## src/rtl/rr_merge_sched.sv

```systemverilog
// Round-robin merge of N elastic token streams onto one output slot, with the
// granted requester index forked onto a second independently-draining slot.
module rr_merge_sched #(
    parameter int W  = 8,
    parameter int N  = 4,
    parameter int IW = $clog2(N)
) (
    input  logic               clk,
    input  logic               rst_n,
    input  logic [N*(W+1)-1:0] in_data,
    output logic [N-1:0]       in_back_stop,
    output logic [W:0]         out_data,
    input  logic               out_stop,
    output logic [IW:0]        idx_data,
    input  logic               idx_stop
);

    localparam int          NP    = 1 << IW;
    localparam logic [IW:0] N_EXT = (IW+1)'(N);

    logic [IW-1:0] ptr;
    logic [NP-1:0] req_vld_p0;
    logic          out_free_p0;
    logic          idx_free_p0;
    logic          ready_p0;
    logic          gnt_vld_p0;
    logic [IW-1:0] gnt_idx_p0;
    logic [IW-1:0] ptr_nxt_p0;
    logic [W:0]    gnt_tok_p0;
    logic [IW:0]   cand_p0;

    // Stage p0: combinational grant from request valids, pointer and slot state

    // Padded to a power of two so the rotating index never leaves the vector.
    always_comb begin
        req_vld_p0 = '0;
        for (int i = 0; i < N; i++) begin
            req_vld_p0[i] = in_data[i*(W+1)+W];
        end
    end

    assign out_free_p0 = !out_data[W] || !out_stop;
    assign idx_free_p0 = !idx_data[IW] || !idx_stop;
    assign ready_p0    = rst_n && out_free_p0 && idx_free_p0;

    always_comb begin
        gnt_vld_p0 = 1'b0;
        gnt_idx_p0 = '0;
        cand_p0    = '0;
        for (int k = 0; k < N; k++) begin
            cand_p0 = {1'b0, ptr} + (IW+1)'(k);
            if (cand_p0 >= N_EXT) begin
                cand_p0 = cand_p0 - N_EXT;
            end
            if (ready_p0 && !gnt_vld_p0 && req_vld_p0[cand_p0[IW-1:0]]) begin
                gnt_vld_p0 = 1'b1;
                gnt_idx_p0 = cand_p0[IW-1:0];
            end
        end
    end

    // Stop bits depend only on the grant decision; the payload mux shares the select.
    always_comb begin
        in_back_stop = '1;
        gnt_tok_p0   = '0;
        for (int i = 0; i < N; i++) begin
            if (gnt_vld_p0 && (gnt_idx_p0 == IW'(i))) begin
                in_back_stop[i] = 1'b0;
                gnt_tok_p0      = in_data[i*(W+1) +: W+1];
            end
        end
    end

    assign ptr_nxt_p0 = (gnt_idx_p0 == IW'(N-1)) ? '0 : gnt_idx_p0 + 1'b1;

    // Stage p1: output and index slots, pointer update
    always_ff @(posedge clk or negedge rst_n) begin
        if (!rst_n) begin
            ptr      <= '0;
            out_data <= '0;
            idx_data <= '0;
        end else if (gnt_vld_p0) begin
            ptr      <= ptr_nxt_p0;
            out_data <= {1'b1, gnt_tok_p0[W-1:0]};
            idx_data <= {1'b1, gnt_idx_p0};
        end else begin
            if (!out_stop) begin
                out_data[W] <= 1'b0;
            end
            if (!idx_stop) begin
                idx_data[IW] <= 1'b0;
            end
        end
    end

endmodule
```

## config.mk

```make
export PLATFORM = ihp-sg13g2
export DESIGN_NAME = rr_merge_sched
export DESIGN_NICKNAME = d
export VERILOG_FILES = /design/src/rtl/rr_merge_sched.sv
export SDC_FILE = /design/constraint.sdc
export NUM_CORES = 1
export LEC_CHECK = 0
export BUFFER_PORTS_ARGS = -buffer_cell sg13g2_buf_4
export CORE_AREA = 20 20 83 86
export DETAILED_ROUTE_END_ITERATION = 16
export DIE_AREA = 0 0 103 106
export GPL_TIMING_DRIVEN = 0
export PLACE_DENSITY_LB_ADDON = 0.1
export SLEW_MARGIN = 20
export SYNTH_ARGS = -nofsm -noshare
export SYNTH_HDL_FRONTEND = slang
export SYNTH_SLANG_ARGS = --single-unit
```

## constraint.sdc

```tcl
create_clock -name clk -period 3.4 [get_ports clk]
set_clock_uncertainty 0.15 [all_clocks]
set_input_delay 0.17 -clock clk [delete_from_list [all_inputs] [get_ports clk]]
set_output_delay 0.17 -clock clk [all_outputs]
set_load 0.005 [all_outputs]
```

== Word-level counts from Yosys, hierarchy flattened ==
Index checks and enable logic that the tools add are counted.

* Bits of input ports: 40
* Register bits after elaboration: 14
* Word-level logic and storage cells: 82
* Output and inout bits: 16

* $add $sub $neg: 8
* Eq/ne operators: 5
* Multiplexer cells: 33
* Magnitude comparators: 8
* Reduce and logical (&&, ||, !) cells: 23

{| class="wikitable"
|+ Operators with widths
! operator !! count
|-
| 2-to-1 mux 8 bit || 4
|-
| 2-to-1 mux 2 bit || 9
|-
| 2-to-1 mux 1 bit || 16
|-
| logical AND 1 bit || 13
|-
| less-than comparator 2 x 3 -> 1 bit, second input constant || 4
|-
| greater-or-equal comparator 3 bit, second input constant || 3
|-
| binary-select mux 1 bit (select 2 bit) || 4
|-
| subtractor 2 x 1 -> 2 bit, second input constant || 4
|-
| logical NOT 1 bit || 7
|-
| adder 2 x 2 -> 3 bit, second input constant || 2
|-
| == test 2 bit, second input constant || 2
|-
| != test 2 x 1 -> 1 bit, second input constant || 2
|-
| adder 2 x 1 -> 3 bit, second input constant || 1
|-
| greater-or-equal comparator 2 x 3 -> 1 bit, second input constant || 1
|-
| adder 2 x 1 -> 2 bit, second input constant || 1
|-
| == test 2 x 1 -> 1 bit, second input constant || 1
|-
| logical NOT 2 bit || 1
|-
| logical OR 1 bit || 2
|}

== Longest topological paths before layout ==
Gate-level depths: netlist of the first run.

* Word-level depth: 24
* Gate-level depth with buffers: 6
* Gate-level depth less buffers: 5

== Least setup slack after synthesis of the first run ==
No wires, ideal clock.

* Path kind: register to register
* Start point: register ptr[1]
* End point: register out_data[0]
* Clock period less this slack: 1,357 ps
* Slack: 2,043 ps
* Setup time: 138 ps
* Cell stages (with the launch flop): 7
* Data arrival time: 1,069 ps
* Path buffers: 1
* Data required time: 3,112 ps
* Cell sequence: dfrbpq_1 > nand2b_1 > a21oi_2 > nor4_2 > buf_8 > mux2_1 > a221oi_1

* Word-level cells in the longest chain between the ends: 24
* Elaborated cells on any way between the ends: 53
* Classes of those cells: 7 x add/sub; 4 x order compare; 3 x eq/ne; 24 x mux; 15 x reduce/logical

{| class="wikitable"
|+ Ends and longest elaborated chain
! what !! RTL line !! text
|-
| start, declared || 21 || <nowiki>logic [IW-1:0] ptr;</nowiki>
|-
| start signal, assigned || 83 || <nowiki>ptr <= ptr_nxt_p0;</nowiki>
|-
| greater-or-equal comparator 2 x 3 -> 1 bit / subtractor 2 x 1 -> 2 bit (equally long branches) || 52, 53 ||
|-
| 2-to-1 mux 2 bit || 52 || <nowiki>if (cand_p0 >= N_EXT) begin</nowiki>
|-
| binary-select mux 1 bit (select 2 bit) || 55 || <nowiki>if (ready_p0 && !gnt_vld_p0 && req_vld_p0[cand_p0[IW-1:0]]) begin</nowiki>
|-
| 2-to-1 mux 1 bit (not written as such) || 55 ||
|-
| logical AND 1 bit || 55 ||
|-
| 2-to-1 mux 1 bit || 55 ||
|-
| logical NOT 1 bit || 55 ||
|-
| logical AND 1 bit (2 in a row) || 55 ||
|-
| [2 not listed] || n/a ||
|-
| logical AND 1 bit (2 in a row) || 55 ||
|-
| 2-to-1 mux 1 bit || 55 ||
|-
| logical NOT 1 bit || 55 ||
|-
| logical AND 1 bit (2 in a row) || 55 ||
|-
| 2-to-1 mux 2 bit || 55 ||
|-
| logical NOT 2 bit || 67 || <nowiki>if (gnt_vld_p0 && (gnt_idx_p0 == IW'(i))) begin</nowiki>
|-
| logical AND 1 bit || 67 ||
|-
| 2-to-1 mux 8 bit (4 in a row) || 67 ||
|-
| end signal, assigned || 84 || <nowiki>out_data <= {1'b1, gnt_tok_p0[W-1:0]};</nowiki>
|-
| end, declared || 12 || <nowiki>output logic [W:0] out_data,</nowiki>
|}

Parallel ways exist; a longest one is shown, timed or not. The select of a mux whose other input is x is not followed.
A chain may end at the register's enable or synchronous reset.

== Final worst setup path of the first run ==
* Start point: register ptr[1]
* End point: output in_back_stop[2]

* Word-level cells in the longest chain between the ends: 21
* Elaborated cells on any way between the ends: 44
* Classes of those cells: 7 x add/sub; 4 x order compare; 1 x eq/ne; 21 x mux; 11 x reduce/logical

{| class="wikitable"
|+ Ends and longest elaborated chain
! what !! RTL line !! text
|-
| greater-or-equal comparator 2 x 3 -> 1 bit / subtractor 2 x 1 -> 2 bit (equally long branches) || 52, 53 ||
|-
| 2-to-1 mux 2 bit || 52 ||
|-
| binary-select mux 1 bit (select 2 bit) || 55 ||
|-
| 2-to-1 mux 1 bit (not written as such) || 55 ||
|-
| logical AND 1 bit || 55 ||
|-
| 2-to-1 mux 1 bit || 55 ||
|-
| logical NOT 1 bit || 55 ||
|-
| logical AND 1 bit (2 in a row) || 55 ||
|-
| [2 not listed] || n/a ||
|-
| logical AND 1 bit (2 in a row) || 55 ||
|-
| 2-to-1 mux 1 bit || 55 ||
|-
| logical NOT 1 bit || 55 ||
|-
| logical AND 1 bit (2 in a row) || 55 ||
|-
| 2-to-1 mux 2 bit || 55 ||
|-
| == test 2 bit || 67 ||
|-
| logical AND 1 bit (*) || 67 ||
|-
| 2-to-1 mux 1 bit (*) || 67 ||
|-
| end, declared || 11 || <nowiki>output logic [N-1:0] in_back_stop,</nowiki>
|}

Every way passes the cells marked *; elsewhere a longest branch is shown, timed or not. The select of a mux whose other input is x is not followed.

==> results.yml, run 1 <==
run_status:
  status: "finished, final reports clean"
global_routing:
  grt-ovfl-total: 0
  grt_pass1_wl_microns: 7410
  grt_max_degree: 9
  track_usage_pct: 6.24
  antenna_found_initial: 0
  grt_pass1_vias: 1076
timing:
  worst_pin_slew_ns: 0.414
  report.final.hold_viol_count: 0
  fin_crit_ns: 1.89
  rsz0062_at_grt: "no"
  setup_violations: 0
  max_freq_ghz: 0.528
  final.setup.tns_ns: 0
  drv_fanout: 0
  finalMaxSlewViolations: 0
  max-slew-margin-rel_pct: 83.5
  whs_ns: 0.0168
  period_share_pct: 55.7
layout:
  utilization_pct: 66.8
  seq_area_sq_um: 686
  area_delta_synth_final_pct: 53.3
  layout-drive-gt1-share_pct: 40.2
  n_antenna_cell: 0
  multi_input_area_sq_um: 809
  finalNonFillerCells: 174
  nets: 216
  n_fill_cell: 198
critical_path:
  cp.required_ns: 3.08
  crit_path_max_fanout: 8
  critical_path_arrival_ns: 1.57
  critPathCaptureType: "output port"
  cp-start-kind: "flop"
  worst-setup-path-type: "reg2out"
yosys:
  netlist_area_sq_um: 1650
  ys_seq_area_share_pct: 41.7
  synth_nets: 149
  yosysWarningCount: 1
  yosysUniqueCellTypes: 24
  syn_inst: 109
  synth_seq_cells: 14
  syn_area_per_cell_sq_um: 15.1
place:
  io_buffer_count: 55
  place.gp.congestion: 0.557
  post-dp-hpwl_microns: 3900
  dp_cells: 171
route:
  wl_microns: 4630
  drt_pass1_iterations: 4
  num_vias: 949
  vias_per_cell: 5.45
  routedWlPerCell_microns: 26.6
  drtIter0Drc: 29
  drc_errors: 0
  antenna_left: 0
power:
  max-vdd-ir-drop_mv: 2.16
  combPwrFrac_pct: 38.7
  power_switching_w: 0.000155
  p_sw_share_pct: 24.9
  p_int_w: 0.000469
  leakagePower_nw: 98.5
  power_density_nw_per_um2: 247
  clkPwrFrac_pct: 8.3
  seqPwrFrac_pct: 53.0
floorplan:
  nWellTaps: 0
  core_area_sq_um: 3770
  rows: 16
  die_h_microns: 106
  floorplan.initialDensity_pct: 43.6
  top_level_ports: 56
  die_x_microns: 103
  dieArea_sq_um: 10900
clocking:
  clock_sinks: 14
  clk_pin_slew_ns: 0.08
  cts_tree: "done"
  clockBufferDepth: 2
  clock_latency_ns: 0.17
  cts_made_buffers: 3
  cts_hold_buf: 0
  cts_setup_buffers: 0
  cts_resized: 0
  cts-root-buf: "buf_2"
  cts-htree-levels: 1
job:
  drv_cap: 0
min_path:
  hold_class: "in2reg"
==> flip-flops by register name, summed over array words and instances (netlist names) <==
register,flops
idx_data,3
ptr,2
out_data,9
==> cell usage after synthesis <==
library cell	count	share of area [%]
a21o_1	4	3.1
a21oi_1	10	5.5
a21oi_2	2	1.8
a221oi_1	9	7.9
a22oi_1	1	0.66
buf_1	2	0.88
buf_2	1	0.55
buf_8	1	1.4
dfrbpq_1	14	42
inv_1	19	6.3
mux2_1	4	4.4
mux2_2	4	4.9
nand2_1	5	2.2
nand2_2	1	0.66
nand2b_1	12	6.6
nand3_1	1	0.55
nor2_1	11	4.9
nor2_2	1	0.66
nor2b_1	1	0.55
nor3_2	1	0.99
nor4_1	1	0.66
nor4_2	1	1.3
or2_1	2	1.1
or3_1	1	0.77
==> through the flow <==
stage | power (W) | instance area, sq um | setup WS (ns)
2_1_floorplan | 0.000440 | 1650 | 2.04
5_1_grt | 0.000663 | 2520 | 1.37
3_5_place_dp | 0.000580 | 2490 | 1.48
4_1_cts | 0.000631 | 2520 | 1.49
3_3_place_gp | 0.000568 | 2440 | 1.87
6_report | 0.000624 | 2520 | 1.51
==> power by group through the flow <==
stage	clock network (W)	logic [W]	registers (W)
2_1_floorplan	0	0.000108	0.000332
3_3_place_gp	0	0.000234	0.000334
3_5_place_dp	0	0.000244	0.000336
4_1_cts	0.0000542	0.000245	0.000331
5_1_grt	0.0000598	0.000266	0.000337
6_report	0.0000518	0.000242	0.000331
==> final timing paths <==
path | end | start | slack [ns] | cells past startpoint
setup / recovery | in_back_stop[2] | ptr[1] | 1.51 | 7
hold / removal | out_data[7] | in_data[25] | 0.02 | 3
setup reg to reg | out_data[2] | ptr[1] | 1.64 | 7
hold reg to reg | out_data[4] | out_data[4] | 0.18 | 2
max in group asynchronous | ptr[0] | rst_n | 2.79 | 2
min in group asynchronous | out_data[6] | rst_n | 0.26 | 2
==> final cells by class <==
cell class	instances	area share, %
Buffer	4	1.87
Clock buffer	3	1.08
Inverter	19	4.10
Multi-Input combinational cell	72	32.1
Sequential cell	14	27.2
Timing Repair Buffer	62	33.7
==> metal layers <==
layer | GRT usage [%] | up-vias | wire (microns)
Metal1 | - | 514 | -
Metal2 | 15.9 | 431 | 2440
Metal3 | 9.97 | 4 | 2180
Metal4 | 0 | 0 | 14
Metal5 | 0 | - | 0
==> cells by family after synthesis <==
group,synth area share [%]
AOI/OAI and AO/OA,19.0
buffers and inverters,9.15
DFF,41.7
muxes,9.26
and+or+nand+nor,20.9
==> cells in the final DEF (no fill, tap or decap) <==
cell and count:
a21o_1 4, a21oi_1 10, a21oi_2 2, a221oi_1 9, a22oi_1 1, buf_1 9, buf_2 4, buf_4 55
buf_8 1, dfrbpq_1 14, inv_1 19, mux2_1 4, mux2_2 4, nand2_1 5, nand2_2 1, nand2b_1 12
nand3_1 1, nor2_1 11, nor2_2 1, nor2b_1 1, nor3_2 1, nor4_1 1, nor4_2 1, or2_1 2
or3_1 1
==> worst max-delay path: stages, from the launching register on <==
cell and delay [ns]:
dfrbpq_1 0.24, nand2b_1 0.10, a21oi_2 0.08, nor4_2 0.38
buf_8 0.17, buf_1 0.18, or2_1 0.15, buf_4 0.09
No activity file was read; power rests on OpenSTA's default activity.
==> run 2, diff against run 1 <==
Settings changed: CORE_AREA 20 20 83 86 to 20 20 85 88, DIE_AREA 0 0 103 106 to 0 0 105 108.
Clock period 3.4 ns to 1.7 ns, I/O delays scaled along.
==> run 2 against run 1 <==
Non-clock buffer count is 24 higher. Combinational power is 120% higher. Largest power group unchanged. Worst hold slack worse by 0.0062 ns. Total power grew 110%. Clock-buffer cell count unchanged. Via count up 13%. Clock power increased by 100%. Worst setup slack worse by 1.4 ns. First-iteration DRC count grew 140%.
==> results.yml, run 2 (synthesis results as in run 1) <==
critical_path:
  rr_startpoint: "out_data[8]"
  max_stage_delay_ns: 0.22
  worstPathCellList: "a22oi_1 -> nand2_2 -> or2_1 -> buf_1 -> nor2_2 -> buf_1 -> nand2b_1 -> buf_4"
  worst-setup-path-type: "reg2out"
  cp-start-kind: "flop"
  critPathSlowestCell: "dfrbpq_1"
  critPathCaptureType: "output port"
  r2r_cells: 7
  cp_common_cell: "buf_1"
  critPathTopFamily: "simple AND/OR/NAND/NOR gates"
  crit_path_max_fanout: 8
  r2r_end: "out_data[0]"
  cp.required_ns: 1.46
  critical_path_arrival_ns: 1.34
  reg2reg_slack_ns: 0.17
  worstPathBufferInverterCount: 3
global_routing:
  grt-ovfl-total: 0
  grt_pass1_vias: 1083
  antenna_found_initial: 0
  track_usage_pct: 6.39
  grt_max_degree: 9
  grt_pass1_wl_microns: 7750
power:
  max-vdd-ir-drop_mv: 3.12
  power_density_nw_per_um2: 450
  p_sw_share_pct: 25.1
  seqPwrFrac_pct: 51.3
  p_int_w: 0.000971
  combPwrFrac_pct: 40.6
  clkPwrFrac_pct: 8.1
  power_switching_w: 0.000326
  leakagePower_nw: 110
route:
  antenna_left: 0
  wl_microns: 5170
  drt_pass1_iterations: 4
  drt-metal2-wl_microns: 2930
  dr_wl_metal3_microns: 2130
  wl_metal4_microns: 110
  routedWlPerCell_microns: 26.1
  drtIter0Drc: 71
  num_vias: 1069
  vias_per_cell: 5.40
  drc_errors: 0
timing:
  whs_ns: 0.0106
  finalMaxSlewViolations: 0
  report.final.hold_viol_count: 0
  max_freq_ghz: 0.636
  worst_slack_ns: 0.127
  worst_pin_slew_ns: 0.237
  setup_violations: 0
  max-slew-margin-rel_pct: 90.5
  period_share_pct: 92.5
  fin_crit_ns: 1.57
  drv_fanout: 0
layout:
  n_antenna_cell: 0
  final_cell_area_sq_um: 2880
  nets: 240
  regMostFlops: "out_data"
  largest_reg_flops: 9
  reg.largest.list: "out_data x9, idx_data x3, ptr x2"
  layout_commonest_cell: "buf_4"
  layout_common_cells: "55 x buf_4, 20 x dlygate4sd3_1, 19 x inv_1"
  layout-drive-gt1-share_pct: 36.4
  area_delta_synth_final_pct: 75.1
min_path:
  hold_class: "in2reg"
  whs_path_depth: 4
  hold_path_end: "out_data[7]"
  hp-start: "in_data[16]"
clocking:
  clock_latency_ns: 0.18
  clk_pin_slew_ns: 0.08
  cts-htree-levels: 1
  clockBufferDepth: 2
  cts_made_buffers: 3
  clock_sinks: 14
  cts-root-buf: "buf_2"
  cts_tree: "done"
floorplan:
  top_level_ports: 56
  die_h_microns: 108
  floorplan.initialDensity_pct: 39.5
  nWellTaps: 0
  rows: 17
  core_area_sq_um: 4160
  die_x_microns: 105
  dieArea_sq_um: 11300
place:
  place.gp.congestion: 0.505
  place_ws_ns: -0.111
  post_dp_cell_area_sq_um: 2490
  io_buffer_count: 55
  post-dp-hpwl_microns: 3920
run_status:
  status: "finished, final reports clean"
job:
  drv_cap: 0
-- run 2: tightest hold or removal path, cell delays in order --
cell,delay (ns)
buf_4,0.06
inv_1,0.03
mux2_1,0.09
a221oi_1,0.06
-- run 2: repair_timing --
item,4_1_cts,5_1_grt
endpoints found under the hold margin,10,0
setup endpoints to repair,6,6
pin swaps,1,2
hold buffers,20,0
resized for setup,0,2
setup buffers,1,3
-- run 2: how the worst max path moves through the flow --
stage / startpoint / to / slack [ns] / cells past startpoint
3_5_place_dp: rst_n / out_data[0] / -0.11 / 8
2_1_floorplan: ptr[1] / out_data[0] / 0.34 / 6
4_1_cts: ptr[1] / in_back_stop[2] / 0.09 / 7
6_report: out_data[8] / in_back_stop[0] / 0.13 / 8
3_3_place_gp: ptr[1] / out_data[0] / 0.18 / 6
5_1_grt: out_data[8] / in_back_stop[0] / -0.02 / 8
-- run 2: final cells by class --
class	instances	area, sq um
fill	192	1280
timing repair buffer	86	1210
multi-input combinational	72	809
sequential	14	686
inverter	19	103
buffer	4	47.2
clock buffer	3	27.2
-- run 2: per-layer routing --
layer | vias up | GRT usage [%] | share of wire, %
Metal1 | 560 | - | -
Metal2 | 477 | 17.2 | 57
Metal3 | 30 | 9.26 | 41
Metal4 | 2 | 0 | 2.1
Metal5 | - | 0 | 0.058
-- run 2: power groups by stage --
stage                     registers, W  clock network, W  logic, W
after floorplan               0.000663                 0  0.000217
after global placement        0.000669                 0  0.000469
after detailed placement      0.000675                 0  0.000487
after CTS                     0.000664          0.000111  0.000519
after global routing          0.000674          0.000120  0.000575
final                         0.000665          0.000105  0.000527
-- run 2: through the flow --
step	total power [W]	cells	setup TNS (ns)	util, %
after floorplan	0.000880	109	0	-
after global placement	0.00114	164	0	58.7
after detailed placement	0.00116	171	-0.206	59.9
after CTS	0.00129	195	0	68.6
after global routing	0.00137	198	-0.0160	69.2
final	0.00130	198	0	69.2
==> run 3, diff against run 2 <==
Settings changed: PLACE_DENSITY set to 0.81, PLACE_DENSITY_LB_ADDON 0.1 to not set.
==> run 3 against run 2 <==
The run now ends with negative hold slack unresolved. Worst setup slack worse by 0.0051 ns. Flip-flop and latch count stayed put. Critical path depth is 1 lower. Sequential share of layout area is 0.52 points higher. Worst hold slack worse by 0.012 ns. First-iteration DRC count is 37% lower. Global-route usage is 0.27 points lower. Utilization is 1.5 points lower. Critical path type unchanged.
==> results.yml, run 3 (synthesis results as in run 1) <==
critical_path:
  worstPathCellList: "a22oi_1 -> nand2_2 -> nor4_2 -> buf_8 -> buf_1 -> or2_1 -> buf_4"
  worst-setup-path-type: "reg2out"
  max_stage_delay_ns: 0.22
  critPathCaptureType: "output port"
  cp.required_ns: 1.46
  cp-start-kind: "flop"
  crit_path_max_fanout: 8
  critical_path_arrival_ns: 1.34
  critPathTopFamily: "simple AND/OR/NAND/NOR gates"
  critPathSlowestCell: "dfrbpq_1"
  worstPathBufferInverterCount: 3
timing:
  rsz0062_at_grt: "no"
  setup_violations: 0
  period_share_pct: 92.8
  fin_crit_ns: 1.58
  worst_pin_slew_ns: 0.230
  max-slew-margin-rel_pct: 90.8
  drv_fanout: 0
  finalMaxSlewViolations: 0
  whs_ns: -0.00149
  max_freq_ghz: 0.634
  worst_slack_ns: 0.122
  report.final.hold_viol_count: 1
layout:
  nets: 234
  final_cell_area_sq_um: 2820
  area_delta_synth_final_pct: 71.3
  layout-drive-gt1-share_pct: 37.5
  largest_reg_flops: 9
  reg.largest.list: "out_data x9, idx_data x3, ptr x2"
  layout_common_cells: "55 x buf_4, 19 x inv_1, 18 x dlygate4sd3_1"
  regMostFlops: "out_data"
  layout_commonest_cell: "buf_4"
  n_antenna_cell: 0
route:
  drt_pass1_iterations: 4
  num_vias: 1019
  drtIter0Drc: 45
  wl_microns: 4960
  routedWlPerCell_microns: 25.9
  drc_errors: 0
  vias_per_cell: 5.31
  antenna_left: 0
power:
  p_sw_share_pct: 24.7
  clkPwrFrac_pct: 7.8
  combPwrFrac_pct: 40.0
  leakagePower_nw: 113
  p_int_w: 0.000962
  max-vdd-ir-drop_mv: 3.54
  power_switching_w: 0.000316
  seqPwrFrac_pct: 52.1
  power_density_nw_per_um2: 453
floorplan:
  floorplan.initialDensity_pct: 39.5
  rows: 17
  die_x_microns: 105
  core_area_sq_um: 4160
  nWellTaps: 0
  dieArea_sq_um: 11300
  top_level_ports: 56
  die_h_microns: 108
place:
  post-dp-hpwl_microns: 3950
  place.gp.congestion: 0.550
  io_buffer_count: 55
  post_dp_cell_area_sq_um: 2490
  place_ws_ns: -0.348
global_routing:
  grt_pass1_wl_microns: 7680
  grt_pass1_vias: 1151
  grt_max_degree: 9
  track_usage_pct: 6.11
  grt-ovfl-total: 0
  antenna_found_initial: 0
run_status:
  violations: "negative hold slack"
  status: "finished with violations"
clocking:
  cts_tree: "done"
  cts-root-buf: "buf_2"
  cts-htree-levels: 1
  clock_sinks: 14
  clockBufferDepth: 2
  cts_made_buffers: 3
  clock_latency_ns: 0.18
  clk_pin_slew_ns: 0.07
job:
  drv_cap: 0
min_path:
  hold_class: "in2reg"
## run 3: cell count changes in the layout (fill, tap and decap cells not counted), sizes merged
cell and delta:
buf -4, dlygate4sd3 -2
## run 3: what timing repair did
item	CTS	global route
endpoints found under the setup margin	7	6
pin swaps	1	0
endpoints found under the hold margin	10	7
gates resized for setup	1	1
hold buffers	17	1
setup buffers	1	0
cloned	0	0
## run 3: worst min-delay path, cell delays in order
cell,delay (ns)
buf_4,0.06
a21oi_1,0.07
a221oi_1,0.08
## run 3: routing by layer
layer / routed length (microns) / GRT usage (%) / up-vias
Metal2: 2660 / 15.8 / 463
Metal4: 60 / 0.208 / 0
Metal3: 2240 / 9.20 / 10
Metal5: 0 / 0 / -
Metal1: - / - / 546
## run 3: cell type report
type | count | area, sq um
sequential | 14 | 686
inverter | 19 | 103
fill | 194 | 1340
buffer | 4 | 47.2
multi-input combinational | 72 | 809
clock buffer | 3 | 27.2
timing repair buffer | 80 | 1150
## run 3: final timing paths
kind                                   from              end  slack [ns]  cells past startpoint
worst max register to register  idx_data[2]      out_data[7]        0.16                      7
worst min-delay path            in_data[28]      out_data[1]      -0.001                      3
max in group asynchronous             rst_n      out_data[1]        0.88                      2
min in group asynchronous             rst_n      idx_data[0]        0.09                      2
worst min register to register  idx_data[0]      idx_data[0]        0.18                      1
worst max-delay path            idx_data[2]  in_back_stop[2]        0.12                      7
## run 3: power by group through the flow
stage,combinational [W],clock [W],sequential (W)
after floorplan,0.000217,0,0.000663
after global placement,0.000465,0,0.000670
after detailed placement,0.000488,0,0.000674
after CTS,0.000516,0.0000989,0.000667
after global routing,0.000559,0.000109,0.000677
final,0.000512,0.000100,0.000666
## run 3: per-stage QoR
stage	TNS (ns)	instances	util (%)	total power [W]	hold slack [ns]
after CTS	0	192	67.5	0.00128	0.00436
after floorplan	0	109	-	0.000880	0.0320
after global routing	0	192	67.7	0.00134	0.00145
final	0	192	67.7	0.00128	-0.00149
after global placement	0	164	58.7	0.00113	0.120
after detailed placement	-2.35	171	59.9	0.00116	0.125
